File: config.mk
export PLATFORM = ihp-sg13g2
export DESIGN_NAME = mem_access_stage
export DESIGN_NICKNAME = d
export VERILOG_FILES = /design/src/rtl/mem_access_stage_pkg.sv /design/src/rtl/mem_access_stage.sv
export SDC_FILE = /design/constraint.sdc
export NUM_CORES = 1
export LEC_CHECK = 0
export ABC_AREA = 1
export BUFFER_PORTS_ARGS = -buffer_cell sg13g2_buf_2
export CORE_MARGIN = 20
export CORE_UTILIZATION = 30
export DETAILED_ROUTE_END_ITERATION = 7
export GPL_ROUTABILITY_DRIVEN = 0
export PLACE_DENSITY = 0.57
export SYNTH_ARGS = -nofsm -noshare
export SYNTH_HDL_FRONTEND = slang
export SYNTH_SLANG_ARGS = --single-unit
export TNS_END_PERCENT = 5
File: constraint.sdc
create_clock -name clk -period 0.9 [get_ports clk]
set_input_delay 0.18 -clock clk [delete_from_list [all_inputs] [get_ports clk]]
set_output_delay 0.18 -clock clk [all_outputs]
set_load 0.02 [all_outputs]
File: src/rtl/mem_access_stage_pkg.sv
// Shared processor definitions for the memory-access stage: op codes, FSM state encodings,
// and default datapath/destination widths.
package mem_access_stage_pkg;

  localparam int DATA_W_DEF = 16;
  localparam int DEST_W_DEF = 10;
  localparam int ADDR_W     = 16;

  typedef enum logic [1:0] {
    OP_ALU   = 2'b00,
    OP_LOAD  = 2'b01,
    OP_STORE = 2'b10,
    OP_NOP   = 2'b11
  } op_e;

  typedef enum logic [2:0] {
    S_IDLE    = 3'd0,
    S_ST      = 3'd1,
    S_RD_ADDR = 3'd2,
    S_RD_DATA = 3'd3,
    S_OUT     = 3'd4
  } state_e;

endpackage

File: src/rtl/mem_access_stage.sv
// Memory-access pipeline stage: ALU pass-through, loads (1-cycle read latency) and stores.
// Define STORE_FWD_EN to add a last-store register that serves matching loads without a memory read.
module mem_access_stage
  import mem_access_stage_pkg::*;
#(
  parameter int DATA_W = DATA_W_DEF,
  parameter int DEST_W = DEST_W_DEF
) (
  input  logic              clk,
  input  logic              rst_n,
  input  logic              ex_valid,
  output logic              ex_ready,
  input  logic [1:0]        ex_op,
  input  logic [DATA_W-1:0] ex_result,
  input  logic [DATA_W-1:0] ex_data2,
  input  logic [DEST_W-1:0] ex_dest,
  output logic [15:0]       mem_addr,
  output logic              mem_read_en,
  output logic              mem_write_en,
  output logic [DATA_W-1:0] mem_write_data,
  input  logic [DATA_W-1:0] mem_read_data,
  output logic              wb_valid,
  input  logic              wb_ready,
  output logic              wb_reg_write,
  output logic [DATA_W-1:0] wb_write_data,
  output logic [DATA_W-1:0] wb_write_data2,
  output logic [DEST_W-1:0] wb_write_addr
);

  state_e              state_q, state_d;
  op_e                 acc_op;
  logic [ADDR_W-1:0]   ex_addr;
  logic [DATA_W-1:0]   data2_q, data2_d;
  logic [DEST_W-1:0]   dest_q, dest_d;
  logic [ADDR_W-1:0]   mem_addr_q, mem_addr_d;
  logic [DATA_W-1:0]   mem_wdata_q, mem_wdata_d;
  logic                mem_re_q, mem_re_d;
  logic                mem_we_q, mem_we_d;
  logic                wb_valid_q, wb_valid_d;
  logic [DATA_W-1:0]   wb_data_q, wb_data_d;
  logic [DATA_W-1:0]   wb_data2_q, wb_data2_d;
  logic [DEST_W-1:0]   wb_addr_q, wb_addr_d;

  assign acc_op  = op_e'(ex_op);
  assign ex_addr = ex_result[ADDR_W-1:0];

`ifdef STORE_FWD_EN
  logic              fwd_valid_q, fwd_valid_d;
  logic [ADDR_W-1:0] fwd_addr_q, fwd_addr_d;
  logic [DATA_W-1:0] fwd_data_q, fwd_data_d;
  logic              fwd_hit;

  assign fwd_hit = fwd_valid_q && (fwd_addr_q == ex_addr);

  always_comb begin
    fwd_valid_d = fwd_valid_q;
    fwd_addr_d  = fwd_addr_q;
    fwd_data_d  = fwd_data_q;
    if (state_q == S_IDLE && ex_valid && acc_op == OP_STORE) begin
      fwd_valid_d = 1'b1;
      fwd_addr_d  = ex_addr;
      fwd_data_d  = ex_data2;
    end
  end

  always_ff @(posedge clk) begin
    if (!rst_n) begin
      fwd_valid_q <= 1'b0;
      fwd_addr_q  <= '0;
      fwd_data_q  <= '0;
    end else begin
      fwd_valid_q <= fwd_valid_d;
      fwd_addr_q  <= fwd_addr_d;
      fwd_data_q  <= fwd_data_d;
    end
  end
`endif

  always_comb begin
    state_d     = state_q;
    data2_d     = data2_q;
    dest_d      = dest_q;
    mem_addr_d  = mem_addr_q;
    mem_wdata_d = mem_wdata_q;
    wb_data_d   = wb_data_q;
    wb_data2_d  = wb_data2_q;
    wb_addr_d   = wb_addr_q;
    case (state_q)
      S_IDLE: begin
        if (ex_valid) begin
          // NOPs are dropped without touching any register so no output moves.
          if (acc_op != OP_NOP) begin
            data2_d = ex_data2;
            dest_d  = ex_dest;
          end
          unique case (acc_op)
            OP_ALU: begin
              state_d    = S_OUT;
              wb_data_d  = ex_result;
              wb_data2_d = ex_data2;
              wb_addr_d  = ex_dest;
            end
            OP_LOAD: begin
`ifdef STORE_FWD_EN
              if (fwd_hit) begin
                state_d    = S_OUT;
                wb_data_d  = fwd_data_q;
                wb_data2_d = ex_data2;
                wb_addr_d  = ex_dest;
              end else begin
                state_d    = S_RD_ADDR;
                mem_addr_d = ex_addr;
              end
`else
              state_d    = S_RD_ADDR;
              mem_addr_d = ex_addr;
`endif
            end
            OP_STORE: begin
              state_d     = S_ST;
              mem_addr_d  = ex_addr;
              mem_wdata_d = ex_data2;
            end
            default: ;
          endcase
        end
      end
      S_ST:      state_d = S_IDLE;
      S_RD_ADDR: state_d = S_RD_DATA;
      S_RD_DATA: begin
        state_d    = S_OUT;
        wb_data_d  = mem_read_data;
        wb_data2_d = data2_q;
        wb_addr_d  = dest_q;
      end
      S_OUT:     if (wb_ready) state_d = S_IDLE;
      default:   state_d = S_IDLE;
    endcase
  end

  // Strobes are registered from the next state so they line up exactly with their state.
  assign mem_re_d   = (state_d == S_RD_ADDR);
  assign mem_we_d   = (state_d == S_ST);
  assign wb_valid_d = (state_d == S_OUT);

  always_ff @(posedge clk) begin
    if (!rst_n) begin
      state_q     <= S_IDLE;
      data2_q     <= '0;
      dest_q      <= '0;
      mem_addr_q  <= '0;
      mem_wdata_q <= '0;
      mem_re_q    <= 1'b0;
      mem_we_q    <= 1'b0;
      wb_valid_q  <= 1'b0;
      wb_data_q   <= '0;
      wb_data2_q  <= '0;
      wb_addr_q   <= '0;
    end else begin
      state_q     <= state_d;
      data2_q     <= data2_d;
      dest_q      <= dest_d;
      mem_addr_q  <= mem_addr_d;
      mem_wdata_q <= mem_wdata_d;
      mem_re_q    <= mem_re_d;
      mem_we_q    <= mem_we_d;
      wb_valid_q  <= wb_valid_d;
      wb_data_q   <= wb_data_d;
      wb_data2_q  <= wb_data2_d;
      wb_addr_q   <= wb_addr_d;
    end
  end

  assign ex_ready       = (state_q == S_IDLE);
  assign mem_addr       = mem_addr_q;
  assign mem_read_en    = mem_re_q;
  assign mem_write_en   = mem_we_q;
  assign mem_write_data = mem_wdata_q;
  assign wb_valid       = wb_valid_q;
  assign wb_reg_write   = wb_valid_q;
  assign wb_write_data  = wb_data_q;
  assign wb_write_data2 = wb_data2_q;
  assign wb_write_addr  = wb_addr_q;

endmodule

Word level (Yosys, flattened, before mapping)
Cells that the tools add are included.

Bits in registers: 106. Word-level logic and storage cells: 43.

Equality and inequality tests: 11. Muxes and demuxes: 13. Reductions and logical operators: 8.

Operators by type and width (number): 16-bit 2-to-1 mux (4); 16-bit one-hot mux with 2 select lines (2); 10-bit 2-to-1 mux (2); 10-bit one-hot mux with 2 select lines (1); 3-bit one-hot mux with 4 select lines (1); 3-bit AND reduction (4); 3-bit by 2-bit == test with 1-bit output, second input constant (3); 3-bit one-hot mux with 3 select lines (1); 3-bit == test, second input constant (2); 3-bit 2-to-1 mux (2); 2-bit inequality test, second input constant (2); 3-bit by 1-bit == test with 1-bit output, second input constant (1); 3-bit logical NOT (1); 2-bit by 1-bit == test with 1-bit output, second input constant (1); 2-bit == test, second input constant (1); 2-bit logical NOT (1); 2-bit by 1-bit inequality test with 1-bit output, second input constant (1); 2-bit nonzero test (1); 2-bit OR reduction (1).

Depth between registers and ports, before layout
Gate-level depths: netlist of run 1.

Depth in word-level cells: 5. Depth in mapped cells: 10.

Worst setup path after synthesis of run 1
Ideal clock, no wire load.

Path type: flip-flop to flip-flop. Start point: register, netlist name wb_reg_write. End point: register wb_data_q[6] (netlist: wb_write_data[6]). Library setup time: 0.118 ns. Data arrival time: 0.941 ns. Required time: 0.782 ns. Setup slack: -0.159 ns. Stages on the path, launching flop included: 9. Buffers on the path: 3. Cell sequence: dfrbpq_1 nor3_2 nand3_1 buf_4 nand2_2 buf_8 buf_16 nand2_2 nor2b_1.

RTL lines: to (signal assigned) (RTL line mem_access_stage.sv:168) `wb_data_q <= wb_data_d;`; to (decl) (RTL line mem_access_stage.sv:40) `logic [DATA_W-1:0] wb_data_q, wb_data_d;`.

==> results of run 1 <==
==> layout make-up <==
class                      instances  area share
multi-input combinational        437       0.270
timing repair buffer             282       0.237
inverter                          90      0.0342
sequential                       105       0.350
tie                              105      0.0517
clock inverter                     7     0.00259
clock buffer                      25      0.0548
==> registers in the layout, summed over array words and instances (netlist names), 2 cells and up <==
name and count:
data2_q 16, mem_addr 16, mem_write_data 16, wb_write_data2 16, wb_write_data 16, dest_q 10
wb_write_addr 10, state_q 2
==> per-layer routing <==
metal   global-route usage  up-vias  part of all wire
Metal5                   0        -                 0
Metal1                   -     2838                 -
Metal4                   0        0            0.0080
Metal3               0.105       20              0.47
Metal2               0.147     2132              0.52
==> path summary, 6_finish.rpt <==
path	cells after the start	to	start	slack [ps]
hold / removal	3	dest_q[2]$_SDFFE_PN0P_	ex_dest[2]	50
setup / recovery	9	wb_write_data[0]$_SDFFE_PN0P_	wb_reg_write$_SDFF_PN0_	-140
hold reg to reg	2	mem_addr[14]$_SDFFE_PN0P_	mem_addr[14]$_SDFFE_PN0P_	300
setup reg to reg	9	wb_write_data[0]$_SDFFE_PN0P_	wb_reg_write$_SDFF_PN0_	-140
==> cell usage in the layout (no fill, tap or decap) <==
cell	instances
nand3b_1	1
buf_16	27
a21oi_2	12
dfrbpq_2	3
buf_4	23
buf_1	61
a21oi_1	60
tiehi	105
nor2b_1	73
and2_2	1
nand2_2	45
nand2_1	60
inv_4	2
nor3_2	2
buf_2	160
dfrbpq_1	102
nor2_2	9
inv_1	93
nand4_1	1
nand3_1	60
nor2_1	60
buf_8	36
inv_2	2
o21ai_1	42
nor2b_2	11
==> kinds of logic (layout without fill, tap and decap cells) <==
logic type / count (synthesis) / in the layout / synth area share
simple gates: 323 / 323 / 0.272
compound gates: 114 / 114 / 0.102
buf+inv: 140 / 404 / 0.125
flops: 105 / 105 / 0.501
other cells: 1 / 105 / 0.000707
==> what timing repair did <==
item / 4_1_cts / 5_1_grt
setup buffers: 15 / 2
pin swaps: 18 / 5
setup endpoints to repair: 103 / 106
gates resized for setup: 39 / 40
==> through the flow <==
stage	setup slack (ps)	power [mW]	std cells	hold WS, ps
final	-141	12.8	1051	48.4
after global routing	-217	13.3	1051	42.7
after CTS	-144	12.9	1049	27.0
after detailed placement	-273	8.42	1002	300
after global placement	-198	8.40	999	297
after floorplan	-141	7.77	787	279
==> report_power, final <==
part	internal [mW]	switching, mW
logic	0.884	0.813
registers	6.76	0.113
clock network	2.79	1.47
==> worst max-delay path: cells and delay by family, from the launching register on <==
| kind | cells | cell delay, ps |
|---|---|---|
| buffers and inverters | 4 | 340 |
| and+or+nand+nor | 4 | 320 |
| DFF | 1 | 200 |
| AOI/OAI and AO/OA | 1 | 50 |
==> metrics, run 1 <==
first-pass GRT wire length 35.5 mm; CORE AREA about 0.034 mm²; synth warn 1; Tmin final 1040 ps; GRT overflow 0; Buffers on Ports 142; via/cell ratio ~4.7; post-route ant nets 0; Max Clk Rate 960 MHz; Syn Area/Cell approximately 15 µm²; Metal3 Wirelength about 11 mm; WP data arrival approximately 1200 ps; Max Root-Sink Buffers 2; top-count cell post-synth dfrbpq_1; Top FF cell, synth dfrbpq_1; area of the multi-input gates between 0.003 and 0.004 mm²; dpl cell area around 0.013 mm²; # rows between 40 and 50; GRT Total Usage 0.0619; # fillers 2124; final hold vios 0; most common library cells after synthesis 105 x dfrbpq_1, 86 x inv_1, 84 x nor2b_1, 70 x a21oi_1, 68 x nor2_1; num ports ~140; clk slew on worst S/H paths roughly 30 ps; routed wl Metal4 roughly 190 µm; synth unique cells 24; DR WL/cell about 22 µm; Worst-Skew Late Latency 310 ps; starting density of the core 0.306; Core Util, Final 0.439; hpwl dp 18.7 mm; Final #Nets roughly 1100; drt pass-1 iters 4; slowest stage delay, CP approximately 200 ps; Max VDD drop between 15 and 20 mV; largest area contributor in the netlist dfrbpq_1; Die W 225 µm; crit end category flop; Area Overhead vs Synth 43.5%; post-synth top area share 0.501; synth top area cells dfrbpq_1 50%, nor2b_1 7.4%, a21oi_1 6.2%; max-fanout violation count 1; n_taps 0; Crit Path Max Fanout 8; Tcrit/Tclk final 1.16; final WL 23.2 mm; Hold Buf Count CTS 0; failing checks fanout limit, setup timing; Mapped Cells 683; Critical Path RT around 1100 ps; drc violations 0; ANT cells 0; count of final setup violators approximately 110; Initial DRC Count roughly 160; Vias approximately 5000; Post-Syn Area ~0.01 mm²; flops & latches, synth about 110; Worst-Margin Slew 181 ps; CP Class flop to flop; LEAKAGE around 1300 nW; post-route Metal2 wirelength about 12 mm; critical path's slowest cell dfrbpq_2; RSZ-0062 raised after global routing true; Setup Total Neg Slack -9300 ps; CTS tree built; status complete, but fails checks; largest net degree at the start of global routing 17; clock sinks approximately 110; Rel. slew slack 0.928; CTS Buf Count 17; post-route cell area between 0.01 and 0.015 mm²; FF+latch area 0.00515 mm²; post-synthesis sequential area ratio 0.501; die area 0.0506 mm²; die height roughly 220 µm; Clock Skews between 10 and 15 ps; Worst Setup Start Kind flop; Cell Chain, Critical Path inv_4, nand3_1, buf_8, buf_8, buf_4, nor2b_1, a21oi_1, nand2_2, nor2b_1; Hold Path Class input port to flop; Power Dens Cells roughly 870 mW/mm²; initial antenna violation count 0; vias in the first global route 5318; root buffer cell buf_8; Final Max Tran Viols 0; layout cell share with drive strength beyond 1 0.317; H-tree depth 4; max-cap viol count 0; final worst slack -141 ps
(Power assumes the default switching activity.)
==> inputs of run 2 (changes only) <==
--- a/config.mk
+++ b/config.mk
@@ -12,6 +12,7 @@
 export DETAILED_ROUTE_END_ITERATION = 7
 export GPL_ROUTABILITY_DRIVEN = 0
 export PLACE_DENSITY = 0.57
+export RECOVER_POWER = 50
 export SYNTH_ARGS = -nofsm -noshare
 export SYNTH_HDL_FRONTEND = slang
 export SYNTH_SLANG_ARGS = --single-unit
==> run 2 against run 1 <==
  * The run still ends with fanout limit, setup timing unresolved
  * Flip-flop and latch count did not move
  * Hold slack barely moved
  * Via count fell by 0.46%
  * Die area did not move
  * Fmax barely moved
  * Critical path depth did not move
  * Clock skew fell by 1.0 ps
  * Global-route usage did not move
  * Register-to-register slack barely moved
  * Clock power barely moved
  * Utilization fell by 0.21 points
  * Design area fell by 0.48%
  * Critical path type unchanged
  * Largest power group unchanged
==> metrics, run 2 (synthesis results as in run 1) <==
P_int 10.4 mW (-0.19%); final worst slack -142 ps (-0.744 ps); Metal3 Wirelength 10.9 mm (unchanged); DR WL/cell 22.0 µm (-0.17%); Initial DRC Count 156 (-0.64%); CORE AREA 0.0335 mm² (unchanged); vias in the first global route 5318 (unchanged); H-tree depth 4 (unchanged); initial antenna violation count 0 (unchanged); Die W 225 µm (unchanged); hold_sp ex_dest[2]; root buffer cell buf_8; Setup Total Neg Slack -9470 ps (-169 ps); Psw 2.39 mW (-0.31%); crit end category flop; Crit Reg-Reg Endpoint wb_write_data[0]$_SDFFE_PN0P_; Buffers on Ports 142 (unchanged); Worst-Skew Late Latency 310 ps (about the same); Cell Chain, Critical Path inv_4, nand3_1, buf_8, buf_8, buf_4, nor2b_1, a21oi_1, nand2_2, nor2b_1; most frequent cells in the layout 121 x buf_2, 105 x tiehi, 102 x dfrbpq_1, 100 x buf_1, 93 x inv_1; slowest stage delay, CP 200 ps (about the same); Max VDD drop 18.4 mV (about the same); placed insts 1002 (unchanged); ANT cells 0 (unchanged); count of final setup violators 106 (+0.95%); routed wl Metal4 92 µm (-51%); sequential power share 0.537 (about the same); Hold Path Cell Cnt 3 (unchanged); hpwl dp 18.7 mm (unchanged); largest net degree at the start of global routing 17 (unchanged); Final #Nets 1102 (unchanged); combinational group share of total power 0.131 (about the same); clk slew on worst S/H paths 30 ps (about the same); Clock Skews 12.3 ps (-1.01 ps); post-route cell area 0.0147 mm² (-0.48%); WP data arrival 1230 ps (about the same); Core Util, Final 0.437 (-0.00211); hold_ws 48.6 ps (+0.215 ps); final hold vios 0 (unchanged); post-route ant nets 0 (unchanged); Rel. slew slack 0.928 (about the same); drt pass-1 iters 4 (unchanged); die area 0.0506 mm² (unchanged); Worst-Margin Slew 180 ps (-0.172 ps); Hold Path Class input port to flop; post-route Metal2 wirelength 12.2 mm (+0.46%); worst reg-to-reg setup slack -140 ps (about the same); Sw Ratio 0.186 (about the same); most common cell after layout, fill and taps aside buf_2; drc violations 0 (unchanged); num ports 143 (unchanged); worst flop-to-flop path startpoint wb_reg_write$_SDFF_PN0_; WHS Endpoint dest_q[2]$_SDFFE_PN0P_; CTS tree built; Max Root-Sink Buffers 2 (unchanged); CP Class flop to flop; die height 225 µm (unchanged); Power Dens Cells 873 mW/mm² (+0.27%); # fillers 2142 (+0.85%); Max Clk Rate 960 MHz (about the same); CP Buf/Inv Count 4 (unchanged); final cell count without fillers 1051 (unchanged); max-cap viol count 0 (unchanged); status complete, but fails checks; Crit path max-delay family buffers and inverters; CTS Buf Count 17 (unchanged); final WL 23.2 mm (-0.17%); max-fanout violation count 1 (unchanged); # rows 48 (unchanged); n_taps 0 (unchanged); critical path's slowest cell dfrbpq_2; Tcrit/Tclk final 1.16 (about the same); failing checks fanout limit, setup timing; dpl cell area 0.0132 mm² (unchanged); clock sinks 105 (unchanged); Final Max Tran Viols 0 (unchanged); Tmin final 1040 ps (+0.744 ps); LEAKAGE 1270 nW (about the same); Clock Power Share 0.332 (about the same); layout cell share with drive strength beyond 1 0.280 (-0.0371); worst reg-to-reg path cell count 9 (unchanged); GRT overflow 0 (unchanged); RSZ-0062 raised after global routing true; Hold Buf Count CTS 0 (unchanged); first-pass GRT wire length 35.5 mm (unchanged); Crit Path Max Fanout 8 (unchanged); Area Overhead vs Synth 42.8%; Worst Setup Start Kind flop; Vias 4967 (-0.46%); via/cell ratio 4.73 (-0.46%); starting density of the core 0.306 (unchanged); Critical Path RT 1090 ps (about the same); GRT Total Usage 0.0619 (unchanged)
==> run 2: changes by cell type in the layout (fill, tap and decap cells not counted) <==
cell / before / now
buf_1: 61 / 100
buf_2: 160 / 121
==> run 2: worst max-delay path by stage <==
stage                                  startpoint                              to  slack, ps  depth (start not counted)
final                     wb_reg_write$_SDFF_PN0_   wb_write_data[0]$_SDFFE_PN0P_       -140                          9
after floorplan           wb_reg_write$_SDFF_PN0_   wb_write_data[6]$_SDFFE_PN0P_       -140                          8
after detailed placement                 ex_op[0]         data2_q[7]$_SDFFE_PN0P_       -270                          9
after CTS                 wb_reg_write$_SDFF_PN0_   wb_write_addr[1]$_SDFFE_PN0P_       -140                          9
after global routing      wb_reg_write$_SDFF_PN0_   wb_write_data[2]$_SDFFE_PN0P_       -220                          9
after global placement                   ex_op[0]  wb_write_data[11]$_SDFFE_PN0P_       -200                         10
==> run 2: worst reg2reg max path: cells and delay by family (launching register included) <==
family	cells	stage delay, ps
compound gates	1	50
buf+inv	4	340
flops	1	200
simple gates	4	320
==> run 2: area by class of cell <==
cell class / instances / area (µm²) / area share
clock buffers: 25 / 807 / 0.0551
multi-input cells: 437 / 3970 / 0.271
flip-flops and latches: 105 / 5150 / 0.351
tie cells: 105 / 762 / 0.0520
clock inverters: 7 / 38.1 / 0.00260
repair buffers: 282 / 3420 / 0.234
inverters: 90 / 504 / 0.0344
==> run 2: power by group through the flow <==
stage / clock network (mW) / logic (mW) / registers, mW
after floorplan: 0 / 0.741 / 7.03
after global placement: 0 / 1.47 / 6.93
after detailed placement: 0 / 1.49 / 6.93
after CTS: 4.36 / 1.66 / 6.88
after global routing: 4.53 / 1.85 / 6.90
final: 4.25 / 1.68 / 6.87
==> run 2: metrics by stage <==
stage	power [mW]	setup WS, ps
5_1_grt	13.3	-217
4_1_cts	12.9	-144
2_1_floorplan	7.77	-141
3_5_place_dp	8.42	-273
6_report	12.8	-142
3_3_place_gp	8.40	-198
==> run 2: what timing repair did <==
action / 4_1_cts / 5_1_grt
endpoints found under the setup margin: 103 / 106
gates cloned: 0 / 0
pin swaps: 18 / 5
gates resized for setup: 39 / 40
setup buffers: 15 / 2
==> run 2: routing by layer <==
layer / part of all wire / GRT usage / vias to the layer above
Metal3: 0.47 / 0.105 / 26
Metal2: 0.53 / 0.147 / 2101
Metal4: 0.0040 / 0 / 0
Metal1: - / - / 2840
Metal5: 0 / 0 / -
==> inputs of run 3 (changes only) <==
--- a/config.mk
+++ b/config.mk
@@ -7,13 +7,14 @@
 export LEC_CHECK = 0
 export ABC_AREA = 1
 export BUFFER_PORTS_ARGS = -buffer_cell sg13g2_buf_2
+export CORE_ASPECT_RATIO = 1.75
 export CORE_MARGIN = 20
 export CORE_UTILIZATION = 30
 export DETAILED_ROUTE_END_ITERATION = 7
 export GPL_ROUTABILITY_DRIVEN = 0
 export PLACE_DENSITY = 0.57
 export RECOVER_POWER = 50
+export SKIP_LAST_GASP = 1
 export SYNTH_ARGS = -nofsm -noshare
 export SYNTH_HDL_FRONTEND = slang
 export SYNTH_SLANG_ARGS = --single-unit
-export TNS_END_PERCENT = 5
==> run 3 against run 2 <==
  * The run still ends with fanout limit, setup timing unresolved
  * Sequential power is essentially flat
  * Flip-flop and latch count unchanged
  * Routed wire length increased by 1.7%
  * Count of clock-buffer cells in the layout unchanged
  * Fmax increased by 2.0%
  * Worst setup slack better by 20 ps
  * Critical path type unchanged
  * Largest cell class unchanged
==> metrics, run 3 (synthesis results as in run 1) <==
status complete, but fails checks; failing checks fanout limit, setup timing; CP dominant cell by count buf_8; GRT Total Usage 0.0636 (+0.00166); Initial DRC Count 145 (-7.1%); max-cap viol count 0 (unchanged); CORE AREA 0.0337 mm² (+0.43%); placed insts 991 (-1.1%); Tcrit/Tclk final 1.14 (-0.0226); Metal3 Wirelength 9.56 mm (-12%); Hold Buf Count CTS 0 (unchanged); drc violations 0 (unchanged); Rel. slew slack 0.930 (+0.00154); Max Clk Rate 979 MHz (+2.0%); Max Root-Sink Buffers 2 (unchanged); Vias 4872 (-1.9%); Area Overhead vs Synth 45.5%; crit end category flop; CTS Buf Count 17 (unchanged); clk slew on worst S/H paths 30 ps (about the same); root buffer cell buf_8; n_taps 0 (unchanged); vias in the first global route 5210 (-2.0%); DR WL/cell 22.6 µm (+2.8%); GRT overflow 0 (unchanged); Tmin final 1020 ps (-20.3 ps); Crit path max-delay family buffers and inverters; Worst-Skew Late Latency 300 ps (about the same); hold_ws 47.8 ps (-0.801 ps); ANT cells 0 (unchanged); CP Buf/Inv Count 5 (+1); count of final setup violators 104 (-1.9%); Worst Setup Start Kind flop; Worst-Margin Slew 176 ps (-3.87 ps); post-route ant nets 0 (unchanged); routed wl Metal4 181 µm (+97%); drt pass-1 iters 4 (unchanged); post-route Metal2 wirelength 13.8 mm (+13%); initial antenna violation count 0 (unchanged); LEAKAGE 1270 nW (+0.26%); first-pass GRT wire length 35.6 mm (+0.24%); Final Max Tran Viols 0 (unchanged); Clock Skews 4.09 ps (-8.17 ps); final hold vios 0 (unchanged); Hold Path Class input port to flop; hpwl dp 18.8 mm (+0.85%); CTS tree built; Final #Nets 1091 (-1.0%); max-fanout violation count 1 (unchanged); largest net degree at the start of global routing 17 (unchanged); final worst slack -122 ps (+20.3 ps); most frequent cells in the layout 115 x buf_2, 105 x tiehi, 102 x dfrbpq_1, 93 x inv_1, 91 x buf_1; WP data arrival 1210 ps (-20 ps); H-tree depth 4 (unchanged); Buffers on Ports 142 (unchanged); clock sinks 105 (unchanged); Die W 180 µm (-20%); Crit Path Max Fanout 7 (-1); Critical Path RT 1090 ps (about the same); RSZ-0062 raised after global routing true; Max VDD drop 16.7 mV (-9.1%); dpl cell area 0.0131 mm² (-0.96%); final WL 23.5 mm (+1.7%); # rows 64 (+33%); starting density of the core 0.305 (-0.00132); most common cell after layout, fill and taps aside buf_2; Power Dens Cells 867 mW/mm² (-0.69%); slowest stage delay, CP 210 ps (about the same); Setup Total Neg Slack -7950 ps (+1520 ps); area of the multi-input gates 0.00407 mm² (+2.5%); final cell count without fillers 1040 (-1.0%); die area 0.0512 mm² (+1.2%); FF+latch area 0.00515 mm² (unchanged); max layer used Metal4; # fillers 2140 (-0.093%); Cell Chain, Critical Path inv_2, nand3_1, buf_8, buf_1, nand2_2, buf_8, buf_8, nand2_2, nor2b_1; num ports 143 (unchanged); critical path's slowest cell dfrbpq_2; CP Class flop to flop; layout cell share with drive strength beyond 1 0.308 (+0.0280); post-route cell area 0.0149 mm² (+1.9%); die height 285 µm (+27%); via/cell ratio 4.68 (-0.88%)
[run 3: changes by cell type in the layout (fill, tap and decap cells not counted), sizes merged]
cell,previous run,this run
buf,307,296
[run 3: layer usage]
layer,track usage,up-vias
Metal5,0,-
Metal4,0.000432,0
Metal3,0.0913,18
Metal2,0.170,2033
Metal1,-,2821
[run 3: timing repair]
item                                    in CTS  in global routing
setup buffers                               15                  4
pin swaps                                   11                  6
endpoints found under the setup margin     104                107
resized for setup                           80                 28
[run 3: cell type report]
type                    count  share of cell area
tie cells                 105              0.0510
inverters                  90              0.0340
repair buffers            271               0.241
clock inverters             7             0.00255
clock buffers              25              0.0541
multi-input cells         437               0.273
flip-flops and latches    105               0.345
[run 3: per-stage QoR]
stage,power (mW),util,setup WS (ps)
2_1_floorplan,7.80,-,-141
3_3_place_gp,8.40,0.388,-207
3_5_place_dp,8.41,0.388,-203
4_1_cts,13.1,0.438,-138
5_1_grt,13.5,0.443,-203
6_report,13.0,0.443,-122
[run 3: worst paths after layout]
kind | startpoint | endpoint | slack [ps] | cells past startpoint
worst max-delay path | wb_reg_write$_SDFF_PN0_ | wb_write_addr[7]$_SDFFE_PN0P_ | -120 | 9
worst min-delay path | ex_dest[8] | dest_q[8]$_SDFFE_PN0P_ | 50 | 3
worst max register to register | wb_reg_write$_SDFF_PN0_ | wb_write_addr[7]$_SDFFE_PN0P_ | -120 | 9
worst min register to register | mem_addr[5]$_SDFFE_PN0P_ | mem_addr[5]$_SDFFE_PN0P_ | 290 | 2
[run 3: where the power goes]
group / internal [mW] / total (mW) / switching, mW
combinational: 0.945 / 1.79 / 0.842
sequential: 6.76 / 6.87 / 0.115
clock: 2.79 / 4.29 / 1.50
total: 10.5 / 13.0 / 2.46
[run 3: worst register-to-register path: cells and delay by family, from the launching register on]
family                 cells  stage delay [ps]
AND/OR/NAND/NOR            4              270
buffers and inverters      5              440
flip-flops                 1              210
